## src/rtl/mem_map_pkg.sv

```systemverilog
// Shared memory-map definitions for the CPU load/store decode paths.
// Holds the serial-port register addresses, the 3-bit target index and the
// store-side FSM state type. Both decode directions import this package.
package mem_map_pkg;

  // Serial port register addresses (status registers are read-only).
  localparam logic [15:0] MM_SERIAL1_DATA_ADDR  = 16'hBF00;
  localparam logic [15:0] MM_SERIAL1_STATE_ADDR = 16'hBF01;
  localparam logic [15:0] MM_SERIAL2_DATA_ADDR  = 16'hBF02;
  localparam logic [15:0] MM_SERIAL2_STATE_ADDR = 16'hBF03;

  // Target index: bit1 = serial, bit2 = port 2, bit0 = status register.
  localparam logic [2:0] TGT_RAM        = 3'b000;
  localparam logic [2:0] TGT_SER1_DATA  = 3'b010;
  localparam logic [2:0] TGT_SER1_STATE = 3'b011;
  localparam logic [2:0] TGT_SER2_DATA  = 3'b110;
  localparam logic [2:0] TGT_SER2_STATE = 3'b111;

  typedef enum logic [2:0] {
    WR_IDLE,
    WR_SETUP,
    WR_PULSE,
    WR_HOLD,
    WR_ACK
  } wrState_e;

  // Map an address to its target index; anything not a serial register is RAM.
  function automatic logic [2:0] decodeTarget(
    input logic [15:0] addr,
    input logic [15:0] s1Data,
    input logic [15:0] s1State,
    input logic [15:0] s2Data,
    input logic [15:0] s2State
  );
    logic [2:0] tgt;
    tgt = TGT_RAM;
    if (addr == s1Data)       tgt = TGT_SER1_DATA;
    else if (addr == s1State) tgt = TGT_SER1_STATE;
    else if (addr == s2Data)  tgt = TGT_SER2_DATA;
    else if (addr == s2State) tgt = TGT_SER2_STATE;
    return tgt;
  endfunction

endpackage

```

## src/rtl/serial_tx_queue.sv

```systemverilog
// Byte transmit queue feeding one UART transmitter, with its launch strobe.
// Latency: a byte pushed into an empty queue is strobed out two edges later at
// the earliest. Backpressure: full blocks pushes; txBusy and a guard cycle after
// each strobe block pops.
// Ports: clk/rst; pushVld/pushDat (push, ignored when full); full;
//        txBusy (transmitter shifting); txData/txStart (launch); txIdle (status).
module serial_tx_queue #(
  parameter int DEPTH = 4
) (
  input  logic       clk,
  input  logic       rst,
  input  logic       pushVld,
  input  logic [7:0] pushDat,
  output logic       full,
  input  logic       txBusy,
  output logic [7:0] txData,
  output logic       txStart,
  output logic       txIdle
);

  localparam int PW = $clog2(DEPTH);
  localparam logic [PW:0] FULL_CNT = (PW + 1)'(DEPTH);

  logic [7:0]    mem [DEPTH];
  logic [PW-1:0] wrPtr;
  logic [PW-1:0] rdPtr;
  logic [PW:0]   count;
  logic          doPush;
  logic          popEn;

  assign full   = (count == FULL_CNT);
  assign doPush = pushVld && !full;
  // A strobe this cycle blocks the next pop: the transmitter only raises
  // txBusy one cycle after it sees txStart.
  assign popEn  = (count != '0) && !txBusy && !txStart;
  assign txIdle = (count == '0) && !txBusy;

  always_ff @(posedge clk) begin
    if (rst) begin
      wrPtr   <= '0;
      rdPtr   <= '0;
      count   <= '0;
      txStart <= 1'b0;
      txData  <= 8'h00;
    end else begin
      if (doPush) begin
        mem[wrPtr] <= pushDat;
        wrPtr      <= wrPtr + 1'b1;
      end
      if (popEn) begin
        rdPtr  <= rdPtr + 1'b1;
        txData <= mem[rdPtr];
      end
      txStart <= popEn;
      case ({doPush, popEn})
        2'b10:   count <= count + 1'b1;
        2'b01:   count <= count - 1'b1;
        default: count <= count;
      endcase
    end
  end

endmodule

```

## src/rtl/mem_write_dispatch.sv

```systemverilog
// Store-side address decode: routes CPU stores to SRAM or a serial TX queue.
// Latency: serial/status stores ack the next cycle; SRAM stores ack after
// WE_CYCLES+3 cycles. Backpressure: a store to a full queue is held unacked.
// Ports: clk/rst; wr_req/wr_addr/wr_data/wr_ack (CPU store handshake); busy;
//        ram_addr/ram_wdata/ram_wdata_oe/ram_we_n (SRAM pins);
//        uartN_tx_data/_start/_busy/_idle (transmitters 1 and 2).
module mem_write_dispatch
  import mem_map_pkg::*;
#(
  parameter int          WE_CYCLES          = 2,
  parameter int          TXQ_DEPTH          = 4,
  parameter logic [15:0] SERIAL1_DATA_ADDR  = MM_SERIAL1_DATA_ADDR,
  parameter logic [15:0] SERIAL1_STATE_ADDR = MM_SERIAL1_STATE_ADDR,
  parameter logic [15:0] SERIAL2_DATA_ADDR  = MM_SERIAL2_DATA_ADDR,
  parameter logic [15:0] SERIAL2_STATE_ADDR = MM_SERIAL2_STATE_ADDR
) (
  input  logic        clk,
  input  logic        rst,
  input  logic        wr_req,
  input  logic [15:0] wr_addr,
  input  logic [15:0] wr_data,
  output logic        wr_ack,
  output logic        busy,
  output logic [15:0] ram_addr,
  output logic [15:0] ram_wdata,
  output logic        ram_wdata_oe,
  output logic        ram_we_n,
  output logic [7:0]  uart1_tx_data,
  output logic        uart1_tx_start,
  input  logic        uart1_tx_busy,
  output logic        uart1_tx_idle,
  output logic [7:0]  uart2_tx_data,
  output logic        uart2_tx_start,
  input  logic        uart2_tx_busy,
  output logic        uart2_tx_idle
);

  localparam int WCW = $clog2(WE_CYCLES + 1);

  wrState_e       state;
  logic [WCW-1:0] weCnt;
  logic [2:0]     target;
  logic           q1Full;
  logic           q2Full;
  logic           push1;
  logic           push2;

  assign target = decodeTarget(wr_addr, SERIAL1_DATA_ADDR, SERIAL1_STATE_ADDR,
                               SERIAL2_DATA_ADDR, SERIAL2_STATE_ADDR);

  // Pushes happen on the decode edge itself; the FSM moves to ACK alongside.
  assign push1 = (state == WR_IDLE) && wr_req && (target == TGT_SER1_DATA) && !q1Full;
  assign push2 = (state == WR_IDLE) && wr_req && (target == TGT_SER2_DATA) && !q2Full;

  always_ff @(posedge clk) begin
    if (rst) begin
      state        <= WR_IDLE;
      weCnt        <= '0;
      wr_ack       <= 1'b0;
      busy         <= 1'b0;
      ram_addr     <= 16'h0000;
      ram_wdata    <= 16'h0000;
      ram_wdata_oe <= 1'b0;
      ram_we_n     <= 1'b1;
    end else begin
      wr_ack <= 1'b0;
      case (state)
        WR_IDLE: begin
          if (wr_req) begin
            case (target)
              TGT_SER1_DATA: begin
                if (!q1Full) begin
                  state  <= WR_ACK;
                  wr_ack <= 1'b1;
                end
              end
              TGT_SER2_DATA: begin
                if (!q2Full) begin
                  state  <= WR_ACK;
                  wr_ack <= 1'b1;
                end
              end
              // Status registers are read-only: swallow the write.
              TGT_SER1_STATE, TGT_SER2_STATE: begin
                state  <= WR_ACK;
                wr_ack <= 1'b1;
              end
              default: begin
                state        <= WR_SETUP;
                ram_addr     <= wr_addr;
                ram_wdata    <= wr_data;
                ram_wdata_oe <= 1'b1;
                ram_we_n     <= 1'b1;
                busy         <= 1'b1;
              end
            endcase
          end
        end
        WR_SETUP: begin
          state    <= WR_PULSE;
          ram_we_n <= 1'b0;
          weCnt    <= WCW'(1);
        end
        WR_PULSE: begin
          // weCnt counts cycles of ram_we_n low already elapsed.
          if (weCnt == WCW'(WE_CYCLES)) begin
            state    <= WR_HOLD;
            ram_we_n <= 1'b1;
          end else begin
            weCnt <= weCnt + 1'b1;
          end
        end
        WR_HOLD: begin
          state        <= WR_ACK;
          wr_ack       <= 1'b1;
          ram_wdata_oe <= 1'b0;
          busy         <= 1'b0;
        end
        // The CPU still holds wr_req during the ack cycle, so no decode here.
        WR_ACK: begin
          state <= WR_IDLE;
        end
        default: begin
          state <= WR_IDLE;
        end
      endcase
    end
  end

  serial_tx_queue #(.DEPTH(TXQ_DEPTH)) uTxq1 (
    .clk    (clk),
    .rst    (rst),
    .pushVld(push1),
    .pushDat(wr_data[7:0]),
    .full   (q1Full),
    .txBusy (uart1_tx_busy),
    .txData (uart1_tx_data),
    .txStart(uart1_tx_start),
    .txIdle (uart1_tx_idle)
  );

  serial_tx_queue #(.DEPTH(TXQ_DEPTH)) uTxq2 (
    .clk    (clk),
    .rst    (rst),
    .pushVld(push2),
    .pushDat(wr_data[7:0]),
    .full   (q2Full),
    .txBusy (uart2_tx_busy),
    .txData (uart2_tx_data),
    .txStart(uart2_tx_start),
    .txIdle (uart2_tx_idle)
  );

endmodule
```

## config.mk

```make
export PLATFORM = asap7
export DESIGN_NAME = mem_write_dispatch
export DESIGN_NICKNAME = d
export VERILOG_FILES = /design/src/rtl/mem_map_pkg.sv /design/src/rtl/serial_tx_queue.sv /design/src/rtl/mem_write_dispatch.sv
export SDC_FILE = /design/constraint.sdc
export NUM_CORES = 1
export LEC_CHECK = 0
export BUFFER_PORTS_ARGS = -buffer_cell BUFx2_ASAP7_75t_R
export CELL_PAD_IN_SITES_DETAIL_PLACEMENT = 2
export CELL_PAD_IN_SITES_GLOBAL_PLACEMENT = 2
export CORE_MARGIN = 0.75
export CORE_UTILIZATION = 39
export CORNER = TC
export CTS_BUF_LIST = BUFx4_ASAP7_75t_R BUFx8_ASAP7_75t_R
export DETAILED_ROUTE_END_ITERATION = 12
export PLACE_DENSITY = 0.94
export SKIP_LAST_GASP = 1
export SLEW_MARGIN = 10
export SYNTH_ARGS = -nofsm -noshare
export SYNTH_HDL_FRONTEND = slang
export SYNTH_SLANG_ARGS = --single-unit
```

## constraint.sdc

```tcl
# times in ps, capacitances in fF
create_clock -name clk -period 490 [get_ports clk]
set_clock_uncertainty 15 [all_clocks]
set_input_delay 122.5 -clock clk [delete_from_list [all_inputs] [get_ports clk]]
set_output_delay 122.5 -clock clk [all_outputs]
set_load 5 [all_outputs]
```

**After elaboration in Yosys (flattened, before gate mapping)**

Memories as Yosys holds them, arrays and structs flattened. A register that Yosys moved wholly into a read port is not among the register bits.
Index checks and enable logic that the tools add are counted.

- Flip-flop bits (word level): 56
- Bits in writable memories: 64
- Input port bits: 37
- Output and inout bits: 56
- Word-level logic and storage cells: 117
- Memories: 2

Memory list:

| memory | words | width | rd ports | clocked after memory_dff | wr ports | RTL line | source |
|---|---|---|---|---|---|---|---|
| uTxq1.mem | 4 | 8 | 1 | 1 | 1 | serial_tx_queue.sv:24 | `logic [7:0] mem [DEPTH];` |
| uTxq2.mem | 4 | 8 | 1 | 1 | 1 | serial_tx_queue.sv:24 |  |

- Add/sub/neg operators: 9
- Eq/ne operators: 24
- Muxes and demuxes: 30
- Bitwise logic cells: 1
- Reduce and logical (&&, ||, !) cells: 36

Operators by type and width:

| kind | number |
|---|---|
| $eq A16 B16 Y1 const B | 4 |
| $mux W3 | 8 |
| $logic_and A1 B1 Y1 | 13 |
| $eq A3 B2 Y1 const B | 4 |
| $eq A3 B3 Y1 const B | 4 |
| $mux W1 | 12 |
| $pmux W3 S2 | 2 |
| $pmux W3 S4 | 1 |
| $add A2 B1 Y2 const B | 5 |
| $logic_not A3 Y1 | 3 |
| $pmux W3 S3 | 1 |
| $reduce_bool A3 Y1 | 3 |
| $ne A2 B2 Y1 const B | 4 |
| $reduce_and A4 Y1 | 2 |
| $reduce_bool A2 Y1 | 4 |
| $add A3 B1 Y3 const B | 2 |
| $eq A2 B2 Y1 const B | 3 |
| $logic_not A1 Y1 | 6 |
| $ne A3 B3 Y1 const B | 2 |
| $pmux W1 S3 | 2 |
| $reduce_and A3 Y1 | 2 |
| $sub A3 B1 Y3 const B | 2 |
| $eq A2 B1 Y1 const B | 2 |
| $pmux W1 S2 | 2 |
| 7 further kinds | 7 |

**Longest topological paths before layout**

Gate-level depths: netlist of run 1.

- Depth in word-level cells: 12
- Mapped depth: 10
- Mapped depth without buffers: 6

**Cells and area by module**

From an unflattened synthesis of run 1, not the netlist that was laid out.

- Cell total of the unflattened synthesis: 790
- Area total of the unflattened synthesis: 99.596 um2

Modules (own cells, without submodules):

| module | instances | cells each | area each (um2) |
|---|---|---|---|
| serial_tx_queue at uTxq1 | 1 | 279 | 34.321 |
| serial_tx_queue at uTxq2 | 1 | 272 | 33.038 |
| mem_write_dispatch | 1 | 239 | 32.236 |

**Worst setup path after synthesis of run 1**

Ideal clock, no wire load.

- Kind: input -> register
- Start point: input port wr_addr[5]
- End point: memory uTxq1.mem[3][6]
- Library setup time: 17.8 ps
- Arrival time: 398.3 ps
- Data required time: 457.2 ps
- Path slack: 58.9 ps
- Stages: 9
- Path buffers: 3
- Cell sequence: OR4x1 -> OR3x1 -> OR5x1 -> BUFx6f -> OR4x1 -> BUFx6f -> BUFx12f -> NAND2x1 -> OA21x2

- Longest elaborated chain between the ends: 12
- Elaborated cells on any way between the ends: 15
- Those cells by class: eq/ne: 5; mux: 7; reduce/logical: 3

RTL lines:

| element | RTL line | source |
|---|---|---|
| from (decl) | mem_write_dispatch.sv:20 | `input logic [15:0] wr_addr,` |
| $eq A16 B16 Y1 | mem_map_pkg.sv:40 | `else if (addr == s2State) tgt = TGT_SER2_STATE;` |
| $mux W3 | mem_map_pkg.sv:40 |  |
| $mux W3 | mem_map_pkg.sv:39 | `else if (addr == s2Data) tgt = TGT_SER2_DATA;` |
| $mux W3 | mem_map_pkg.sv:38 | `else if (addr == s1State) tgt = TGT_SER1_STATE;` |
| $mux W3 * | mem_map_pkg.sv:37 | `if (addr == s1Data) tgt = TGT_SER1_DATA;` |
| $eq A3 B2 Y1 * | mem_write_dispatch.sv:52 | `assign push1 = (state == WR_IDLE) && wr_req && (target == TGT_SER1_DATA) && !q1Full;` |
| $logic_and A1 B1 Y1 * (2 in a row) | mem_write_dispatch.sv:52 |  |
| $logic_and A1 B1 Y1 * | serial_tx_queue.sv:32 | `assign doPush = pushVld && !full;` |
| $mux W1 * | serial_tx_queue.sv:46 | `if (doPush) begin` |
| $mux W1 * | serial_tx_queue.sv:39 | `if (rst) begin` |
| $mux W1 (not written as such) * | serial_tx_queue.sv:47 | `mem[wrPtr] <= pushDat;` |
| to (decl) | serial_tx_queue.sv:24 |  |

Every way passes the cells marked *; elsewhere a longest branch is shown, timed or not.

**Worst setup path in the final report of run 1**

- Start point: register state[0]
- End point: memory uTxq2.mem[2][0]

- Longest elaborated chain between the ends: 8

RTL lines:

| element | RTL line | source |
|---|---|---|
| from (decl) | mem_write_dispatch.sv:40 | `wrState_e state;` |
| from (signal assigned) | mem_write_dispatch.sv:57 | `state <= WR_IDLE;` |
| from (signal assigned) | mem_write_dispatch.sv:73 | `state <= WR_ACK;` |
| from (signal assigned) | mem_write_dispatch.sv:79 | `state <= WR_ACK;` |
| $logic_not A3 Y1 | mem_write_dispatch.sv:53 | `assign push2 = (state == WR_IDLE) && wr_req && (target == TGT_SER2_DATA) && !q2Full;` |
| $logic_and A1 B1 Y1 (3 in a row) | mem_write_dispatch.sv:53 |  |
| $logic_and A1 B1 Y1 | serial_tx_queue.sv:32 |  |
| $mux W1 | serial_tx_queue.sv:46 |  |
| $mux W1 | serial_tx_queue.sv:39 |  |
| $mux W1 (not written as such) | serial_tx_queue.sv:47 |  |
| to (decl) | serial_tx_queue.sv:24 |  |

Every way passes these cells.

==> results.py, run 1 <==
metrics = {
    "global_routing": {
        "grt_pass1_vias": 6301,
        "grt_max_degree": 34,
        "grt_first_pass_wirelength_um": 3160,
        "grt_use_total_pct": 8.86,
        "grt_overflow": 0,
    },
    "die": {
        "row_count": 56,
        "fp.dieW_um": 16.7,
        "die_h_um": 16.7,
        "start_util_pct": 39.2,
        "dieArea_um2": 279,
        "core_region_area_um2": 229,
        "io_pins": 93,
    },
    "synthesis": {
        "synthTopCellsByArea": "DFFHQNx1 (44%), NAND2x1 (10%), OA211x2 (9.3%)",
        "ys_ff_latch": 136,
        "avgSynthCellArea_um2": 0.128,
        "synthTopCellsByCount": "DFFHQNx1 (136), NAND2x1 (106), INVx1 (103)",
        "yosys.area.top_type": "DFFHQNx1",
        "yosysWarnings": 1,
        "yosysSeqAreaShare_pct": 44.1,
        "synth_most_common_cell": "DFFHQNx1",
        "synth.net_count": 741,
        "ys_types": 29,
        "yosysTopAreaCellShare_pct": 44.1,
        "syn_area_um2": 90.0,
        "synth_ff_type": "DFFHQNx1",
        "syn_inst": 704,
        "async_flop_share_pct": 0,
    },
    "sta": {
        "max_freq_ghz": 2.55,
        "finalSetupTns_ps": 0,
        "hold_viol": 0,
        "tightest_slew_ps": 155,
        "holdWs_ps": 50.9,
        "slew-limit-headroom_pct": 51.5,
        "worst_slack_ps": 97.3,
        "fin_crit_ps": 393,
        "rsz0062_at_grt": "no",
        "setup_viol": 0,
        "drv_slew": 0,
        "finalCritPeriodShare_pct": 80.1,
    },
    "setup_path": {
        "cp.required_ps": 541,
        "path_cells": "AND4x2 -> OAI21x1 -> OR5x1 -> OR4x1 -> BUFx3 -> NAND2x1 -> OA21x2",
        "crit_slowest_cell": "DFFHQNx1",
        "cp.arrival_ps": 443,
        "path_class": "flop to flop",
        "critPathCaptureType": "flop",
        "max_stage_delay_ps": 84,
        "cp_max_fo": 16,
        "critPathTopFamily": "simple AND/OR/NAND/NOR gates",
        "worstSetupStartpointType": "flop",
        "cp_num_buf_inv": 1,
    },
    "layout": {
        "fillers": 1448,
        "drive_above_1_share_pct": 42.2,
        "diodes": 0,
        "area.growth.synth_to_final_pct": 11.9,
        "fin_nets": 810,
    },
    "power": {
        "ir_drop_v": 0.00258,
        "power_leakage_uw": 0.0978,
        "power_uw": 1000,
        "power_density_nw_per_um2": 9920,
    },
    "placement": {
        "post-place-ws_ps": 35.2,
        "gp_congestion": 0.517,
        "port_buffers": 92,
        "dpl.hpwl_um": 1370,
    },
    "detailed_routing": {
        "m3WireLength_um": 996,
        "ant_nets": 0,
        "drt_pass1_iterations": 4,
        "routed_wl_um": 2000,
        "drc_errors": 0,
        "via_per_inst": 6.98,
        "drt_iter0_drc": 88,
        "routed-wl-m4_um": 120,
        "wl_m2_um": 837,
        "wl_per_cell_um": 2.22,
        "top_layer": "M5",
        "vias": 6266,
    },
    "cts": {
        "cts_made_buffers": 17,
        "cts-hold-fix-buffers": 0,
        "htree_levels": 4,
        "cts_tree": "done",
        "clk_pin_slew_ps": 17,
        "root_buffer": "BUFx4",
        "post_cts_resize_count": 0,
        "clock_sinks": 136,
        "cts_buffer_depth": 2,
        "clock_latency_ps": 80,
        "cts_setup_buffers": 0,
    },
    "run_status": {
        "outcome": "finished clean",
    },
    "hold_path": {
        "hold_path_class": "flop to flop",
    },
    "flow_run": {
        "cap_viol_max_count": 0,
    },
}
state kept, by name, indices dropped and copies added (netlist names), 3 cells and up:
signal        count
ram_addr         16
ram_wdata        16
state             3
uTxq1.count       3
uTxq1.mem        32
uTxq1.txData      8
uTxq2.count       3
uTxq2.mem        32
uTxq2.txData      8
final timing paths:
check | startpoint | end | slack (ps) | cells past startpoint
setup / recovery | state[0] | uTxq2.mem[2][0] | 97 | 7
hold / removal | uTxq1.mem[1][0] | uTxq1.mem[1][0] | 51 | 2
setup reg to reg | state[0] | uTxq2.mem[2][0] | 97 | 7
hold reg to reg | uTxq1.mem[1][0] | uTxq1.mem[1][0] | 51 | 2
per-stage QoR:
step	area, um^2	util [%]	cells
after floorplan	90.0	-	704
after global placement	96.5	42.1	866
after detailed placement	96.5	42.1	866
after CTS	101	43.9	898
after global routing	101	43.9	898
final	101	43.9	898
worst reg2reg max path, delay by kind of cell (launching register included):
kind | cells | stage delay, ps
buffers and inverters | 1 | 36
AOI/OAI and AO/OA | 2 | 39
DFF | 1 | 84
and+or+nand+nor | 4 | 205
report_power, final:
part	internal, uW	switching (uW)	leakage [uW]
Clock	137	132	0.00544
Sequential	396	24.6	0.0297
Combinational	136	175	0.0627
Total	668	331	0.0978
cells by family (layout without fill, tap and decap cells):
logic type	Yosys count	after routing	share of synthesized area, %
AO/OA/AOI/OAI	186	186	22.4
XOR/XNOR	9	9	1.60
buffers and inverters	161	243	10.5
flip-flops	136	136	44.1
AND/OR/NAND/NOR	212	212	21.5
final cells by class:
type | count | area, um^2 | share of cell area (%)
multi-input cells | 407 | 40.9 | 40.6
well taps | 112 | 3.27 | 3.24
clock buffers | 20 | 3.28 | 3.26
inverters | 103 | 4.52 | 4.49
flip-flops and latches | 136 | 39.7 | 39.4
repair buffers | 108 | 8.16 | 8.11
clock inverters | 12 | 0.933 | 0.926
layout by cell type (no fill, tap or decap), types with 9 or more instances in the layout:
cell type	count
AND4x1	9
INVx1	102
OR3x1	27
OA211x2	72
AND2x2	17
OR4x1	10
AO21x1	27
BUFx3	15
BUFx8	17
DFFHQNx1	136
OR2x2	18
OA21x2	74
NAND2x1	106
BUFx2	92
AND3x1	9
per-layer routing:
metal	vias up	GRT usage, %
M1	2466	-
M7	-	0
M6	0	0
M2	3519	19.4
M5	0	2.43
M3	221	18.5
M4	60	2.73
Note: power is estimated with default switching activity, not from simulation.
==> inputs of run 2 (changes only) <==
Settings changed: ABC_AREA set to 1.
Clock period 490 ps to 410 ps, I/O delays scaled along.
==> results.py, run 2 <==
metrics = {
    "run_status": {
        "outcome": "finished clean",
    },
    "sta": {
        "hold_viol": 0,
        "slew-limit-headroom_pct": 53.4,
        "tightest_slew_ps": 149,
        "drv_slew": 0,
        "setup_viol": 0,
        "rsz0062_at_grt": "no",
        "max_freq_ghz": 2.85,
        "finalCritPeriodShare_pct": 85.5,
        "finalSetupTns_ps": 0,
        "fin_crit_ps": 351,
    },
    "global_routing": {
        "grt_use_total_pct": 9.80,
        "grt_pass1_vias": 6930,
        "grt_overflow": 0,
        "grt_max_degree": 56,
        "grt_first_pass_wirelength_um": 3710,
    },
    "setup_path": {
        "path_class": "flop to output pin",
        "crit_slowest_cell": "DFFHQNx1",
        "cp_num_buf_inv": 1,
        "cp.required_ps": 293,
        "max_stage_delay_ps": 72,
        "cp_max_fo": 4,
        "cp.arrival_ps": 233,
        "path_cells": "AND2x4 -> AND3x1 -> BUFx2",
        "worstSetupStartpointType": "flop",
        "critPathCaptureType": "output pin",
        "critPathTopFamily": "flip-flops",
    },
    "detailed_routing": {
        "routed_wl_um": 2390,
        "wl_per_cell_um": 2.40,
        "via_per_inst": 6.93,
        "drc_errors": 0,
        "drt_iter0_drc": 137,
        "drt_pass1_iterations": 3,
        "wl_m2_um": 943,
        "vias": 6898,
        "ant_nets": 0,
        "m3WireLength_um": 1240,
        "routed-wl-m4_um": 146,
    },
    "layout": {
        "top_regs": "uTxq1.mem: 32 flops, uTxq2.mem: 32 flops",
        "fin_area_um2": 109,
        "fillers": 1513,
        "final_cell_mix": "DFFHQNx1 (136), INVx1 (128), NAND2x1 (97), BUFx2 (92), AO21x1 (85)",
        "area.growth.synth_to_final_pct": 12.5,
        "layout_commonest_cell": "DFFHQNx1",
        "diodes": 0,
        "drive_above_1_share_pct": 28.2,
        "fin_nets": 904,
        "fin_cells": 996,
    },
    "synthesis": {
        "async_flop_share_pct": 0,
        "synth_comb_area_leader": "simple AND/OR/NAND/NOR gates",
        "avgSynthCellArea_um2": 0.124,
        "yosys.area.top_type": "DFFHQNx1",
        "yosysWarnings": 1,
        "synth_fa_ha_area_share_pct": 0,
        "ys_ff_latch": 136,
        "synth_xor_area_share_pct": 0.497,
        "syn_area_um2": 96.8,
        "synthTopCellsByCount": "DFFHQNx1 (136), INVx1 (129), NAND2x1 (97)",
        "yosysSeqAreaShare_pct": 41.0,
        "synth_compound_area_share_pct": 21.8,
        "synthTopCellsByArea": "DFFHQNx1 (41%), NAND2x1 (8.8%), AO21x1 (7.7%)",
        "yosys.area_share.simple_pct": 26.4,
        "synth_ff_type": "DFFHQNx1",
        "synth.net_count": 818,
        "ys_types": 34,
        "yosysTopAreaCellShare_pct": 41.0,
        "synth_most_common_cell": "DFFHQNx1",
        "syn_inst": 781,
    },
    "cts": {
        "clock_sinks": 136,
        "htree_levels": 4,
        "cts_setup_buffers": 0,
        "root_buffer": "BUFx4",
        "post_cts_resize_count": 0,
        "cts-hold-fix-buffers": 0,
        "clock_latency_ps": 80,
        "cts_tree": "done",
        "clk_pin_slew_ps": 18,
        "cts_buffer_depth": 2,
        "cts_made_buffers": 17,
    },
    "die": {
        "core_region_area_um2": 246,
        "row_count": 58,
        "fp.dieW_um": 17.3,
        "io_pins": 93,
        "dieArea_um2": 298,
        "start_util_pct": 39.3,
        "die_h_um": 17.3,
    },
    "placement": {
        "dpl.hpwl_um": 1580,
        "dp.cells": 964,
        "port_buffers": 92,
        "gp_congestion": 0.532,
        "place_area_um2": 104,
    },
    "power": {
        "pwr-share-comb_pct": 26.8,
        "clockPowerShare_pct": 29.8,
        "p_sw_uw": 371,
        "power_density_nw_per_um2": 10000,
        "ir_drop_v": 0.00276,
        "power_leakage_uw": 0.104,
        "p_seq_share_pct": 43.3,
        "sw_frac_of_total_pct": 33.9,
        "power.internal_uw": 723,
        "power_uw": 1090,
    },
    "flow_run": {
        "cap_viol_max_count": 0,
    },
    "hold_path": {
        "hold_path_class": "primary input to flop",
    },
}
[run 2: changes by cell type after synthesis, moves of 15 or more]
| cell | delta |
|---|---|
| OA211x2 | -34 |
| OR2x2 | -15 |
| OR3x1 | +32 |
| OAI21x1 | +33 |
| AO21x1 | +58 |
| OA21x2 | -55 |
| INVx1 | +26 |
| NOR2x1 | +35 |
[run 2: cell families (layout without fill, tap and decap cells)]
family / after synthesis / count (layout)
AND/OR/NAND/NOR: 263 / 263
XOR/XNOR: 3 / 3
flip-flops: 136 / 136
AO/OA/AOI/OAI: 202 / 202
buffers and inverters: 177 / 276
[run 2: final timing paths]
kind,slack [ps],start,cells past startpoint,endpoint
hold / removal,38,wr_data[7],2,uTxq1.mem[3][7]
setup reg to reg,67,state[1],10,uTxq1.mem[2][4]
hold reg to reg,45,uTxq2.txData[7],1,uTxq2.txData[7]
setup / recovery,59,uTxq1.count[0],3,uart1_tx_idle
[run 2: final cells by class]
| type | count | area, um^2 | share of cell area [%] |
|---|---|---|---|
| multi-input combinational | 468 | 47.1 | 43.2 |
| sequential | 136 | 39.7 | 36.4 |
| timing repair buffer | 110 | 8.34 | 7.66 |
| inverter | 134 | 6.04 | 5.54 |
| tap | 116 | 3.38 | 3.11 |
| clock buffer | 18 | 3.00 | 2.76 |
| clock inverter | 14 | 1.43 | 1.31 |
[run 2: metal layers]
metal | global-route usage (%) | vias up
M1 | - | 2689
M2 | 21.3 | 3855
M3 | 21.1 | 289
M4 | 2.71 | 61
M5 | 2.33 | 2
M6 | 0 | 2
M7 | 0 | -
[run 2: worst reg2reg max path: cells and delay by family, from the launching register on]
family	cells	stage delay, ps
AO/OA/AOI/OAI	1	13
buffers and inverters	4	89
flip-flops	1	68
AND/OR/NAND/NOR	5	151
[run 2: per-stage QoR]
| stage | worst slack, ps | hold slack, ps | utilization (%) |
|---|---|---|---|
| after floorplan | 59.2 | 41.5 | - |
| after global placement | 35.2 | 43.7 | 42.5 |
| after detailed placement | 26.8 | 44.8 | 42.5 |
| after CTS | 58.2 | 36.8 | 44.3 |
| after global routing | 48.8 | 33.7 | 44.3 |
| final | 59.5 | 38.2 | 44.3 |
[run 2: power by group through the flow]
stage               registers (uW)  clock network [uW]  logic, uW
finish                         474                 326        294
global route                   476                 341        307
CTS                            475                 328        295
detailed placement             488                   0        290
global placement               487                   0        286
floorplan                      482                   0        231
==> inputs of run 3 (changes only) <==
Settings changed: REMOVE_ABC_BUFFERS set to 1, SLEW_MARGIN 10 to 25.
==> results.py, run 3 (synthesized netlist as in run 2, its figures left out) <==
metrics = {
    "run_status": {
        "outcome": "finished clean",
    },
    "setup_path": {
        "critPathCaptureType": "output pin",
        "worst-r2r-setup-slack_ps": 75,
        "r2r-end": "uTxq2.mem[3][6]",
        "cp_max_fo": 4,
        "reg2regPathDepth": 10,
        "worstReg2RegStart": "state[2]",
        "max_stage_delay_ps": 68,
        "cp.arrival_ps": 230,
        "cp_num_buf_inv": 1,
        "cp.required_ps": 293,
        "path_cells": "AND2x4 -> AND3x1 -> BUFx2",
        "crit_slowest_cell": "DFFHQNx1",
        "worstSetupStartpointType": "flop",
        "critPathTopFamily": "flip-flops",
        "path_class": "flop to output pin",
    },
    "sta": {
        "rsz0062_at_grt": "no",
        "finalSetupTns_ps": 0,
        "finalCritPeriodShare_pct": 84.7,
        "setup_viol": 0,
        "slew-limit-headroom_pct": 57.4,
        "fin_crit_ps": 347,
        "max_freq_ghz": 2.88,
        "tightest_slew_ps": 136,
        "drv_slew": 0,
        "hold_viol": 0,
    },
    "detailed_routing": {
        "drc_errors": 0,
        "wl_m2_um": 893,
        "drt_iter0_drc": 133,
        "wl_per_cell_um": 2.24,
        "routed-wl-m4_um": 100,
        "vias": 6703,
        "drt_pass1_iterations": 4,
        "ant_nets": 0,
        "routed_wl_um": 2230,
        "m3WireLength_um": 1150,
        "via_per_inst": 6.73,
    },
    "hold_path": {
        "holdPathStages": 2,
        "min_from": "wr_data[6]",
        "hold_path_class": "primary input to flop",
        "min_to": "uTxq1.mem[3][6]",
    },
    "layout": {
        "area.growth.synth_to_final_pct": 12.5,
        "fin_nets": 904,
        "layout_commonest_cell": "DFFHQNx1",
        "fin_area_um2": 109,
        "drive_above_1_share_pct": 28.2,
        "seqCellArea_um2": 39.7,
        "multi_input_area_um2": 47.1,
        "final_cell_mix": "DFFHQNx1 (136), INVx1 (128), NAND2x1 (97), BUFx2 (92), AO21x1 (85)",
        "fin_cells": 996,
        "diodes": 0,
        "top_regs": "uTxq1.mem: 32 flops, uTxq2.mem: 32 flops",
        "fillers": 1525,
    },
    "die": {
        "die_h_um": 17.3,
        "dieArea_um2": 298,
        "io_pins": 93,
        "start_util_pct": 39.3,
        "core_region_area_um2": 246,
        "fp.dieW_um": 17.3,
        "row_count": 58,
    },
    "cts": {
        "cts-hold-fix-buffers": 0,
        "cts_tree": "done",
        "clock_sinks": 136,
        "post_cts_resize_count": 0,
        "cts_buffer_depth": 2,
        "clock_latency_ps": 79,
        "htree_levels": 4,
        "clk_pin_slew_ps": 18,
        "cts_setup_buffers": 0,
        "root_buffer": "BUFx4",
        "cts_made_buffers": 17,
    },
    "placement": {
        "gp_congestion": 0.534,
        "dp.cells": 964,
        "port_buffers": 92,
        "place_area_um2": 105,
        "dpl.hpwl_um": 1510,
    },
    "global_routing": {
        "grt_max_degree": 39,
        "grt_use_total_pct": 9.35,
        "grt_first_pass_wirelength_um": 3590,
        "grt_overflow": 0,
        "grt_pass1_vias": 6950,
    },
    "power": {
        "ir_drop_v": 0.00285,
        "power_density_nw_per_um2": 10100,
        "power_leakage_uw": 0.104,
        "power_uw": 1100,
    },
    "flow_run": {
        "cap_viol_max_count": 0,
    },
}
## run 3: changes by cell type in the layout (fill, tap and decap cells not counted)
cell and change:
INVx4 -3, BUFx8 +3, BUFx6f +1, CKINVDCx5p33 -1, INVx3 +4, BUFx3 -1
INVx2 -1, INVx5 -2
## run 3: worst max-delay path by stage
| stage | start | endpoint | slack [ps] | cells past startpoint |
|---|---|---|---|---|
| final | uTxq1.count[0] | uart1_tx_idle | 63 | 3 |
| after global routing | uTxq1.count[0] | uart1_tx_idle | 53 | 3 |
| after CTS | uTxq1.count[0] | uart1_tx_idle | 59 | 3 |
| after detailed placement | wr_addr[14] | uTxq2.mem[3][5] | 30 | 13 |
| after global placement | wr_addr[15] | uTxq1.mem[2][6] | 32 | 12 |
| after floorplan | rst | uTxq1.mem[0][0] | -16 | 5 |
## run 3: layout make-up
cell class / instances / area share [%]
flip-flops and latches: 136 / 36.4
clock inverters: 11 / 0.803
clock buffers: 21 / 3.24
inverters: 134 / 5.54
repair buffers: 110 / 7.71
well taps: 116 / 3.10
multi-input cells: 468 / 43.2
## run 3: per-layer routing
metal	global-route usage (%)	vias up
M7	0	-
M6	0	0
M5	3.20	2
M4	1.94	107
M3	20.1	224
M2	20.1	3681
M1	-	2689
## run 3: per-stage QoR
step           hold WS [ps]  util [%]  setup slack (ps)
2_1_floorplan          40.8         -             -15.7
3_3_place_gp           43.6      42.5              31.8
3_5_place_dp           43.6      42.5              29.6
4_1_cts                33.1      44.3              59.3
5_1_grt                31.5      44.3              53.0
6_report               36.0      44.3              62.7
## run 3: worst register-to-register path: cells and delay by family, from the launching register on
kind                   cells  stage delay [ps]
flip-flops                 1               62
buffers and inverters      1               38
AND/OR/NAND/NOR            9              215
## run 3: where the power goes
group          switching (uW)  internal [uW]  total (uW)
clock                     159            175         335
sequential               19.1            455         474
combinational             178            112         291
total                     357            742        1100
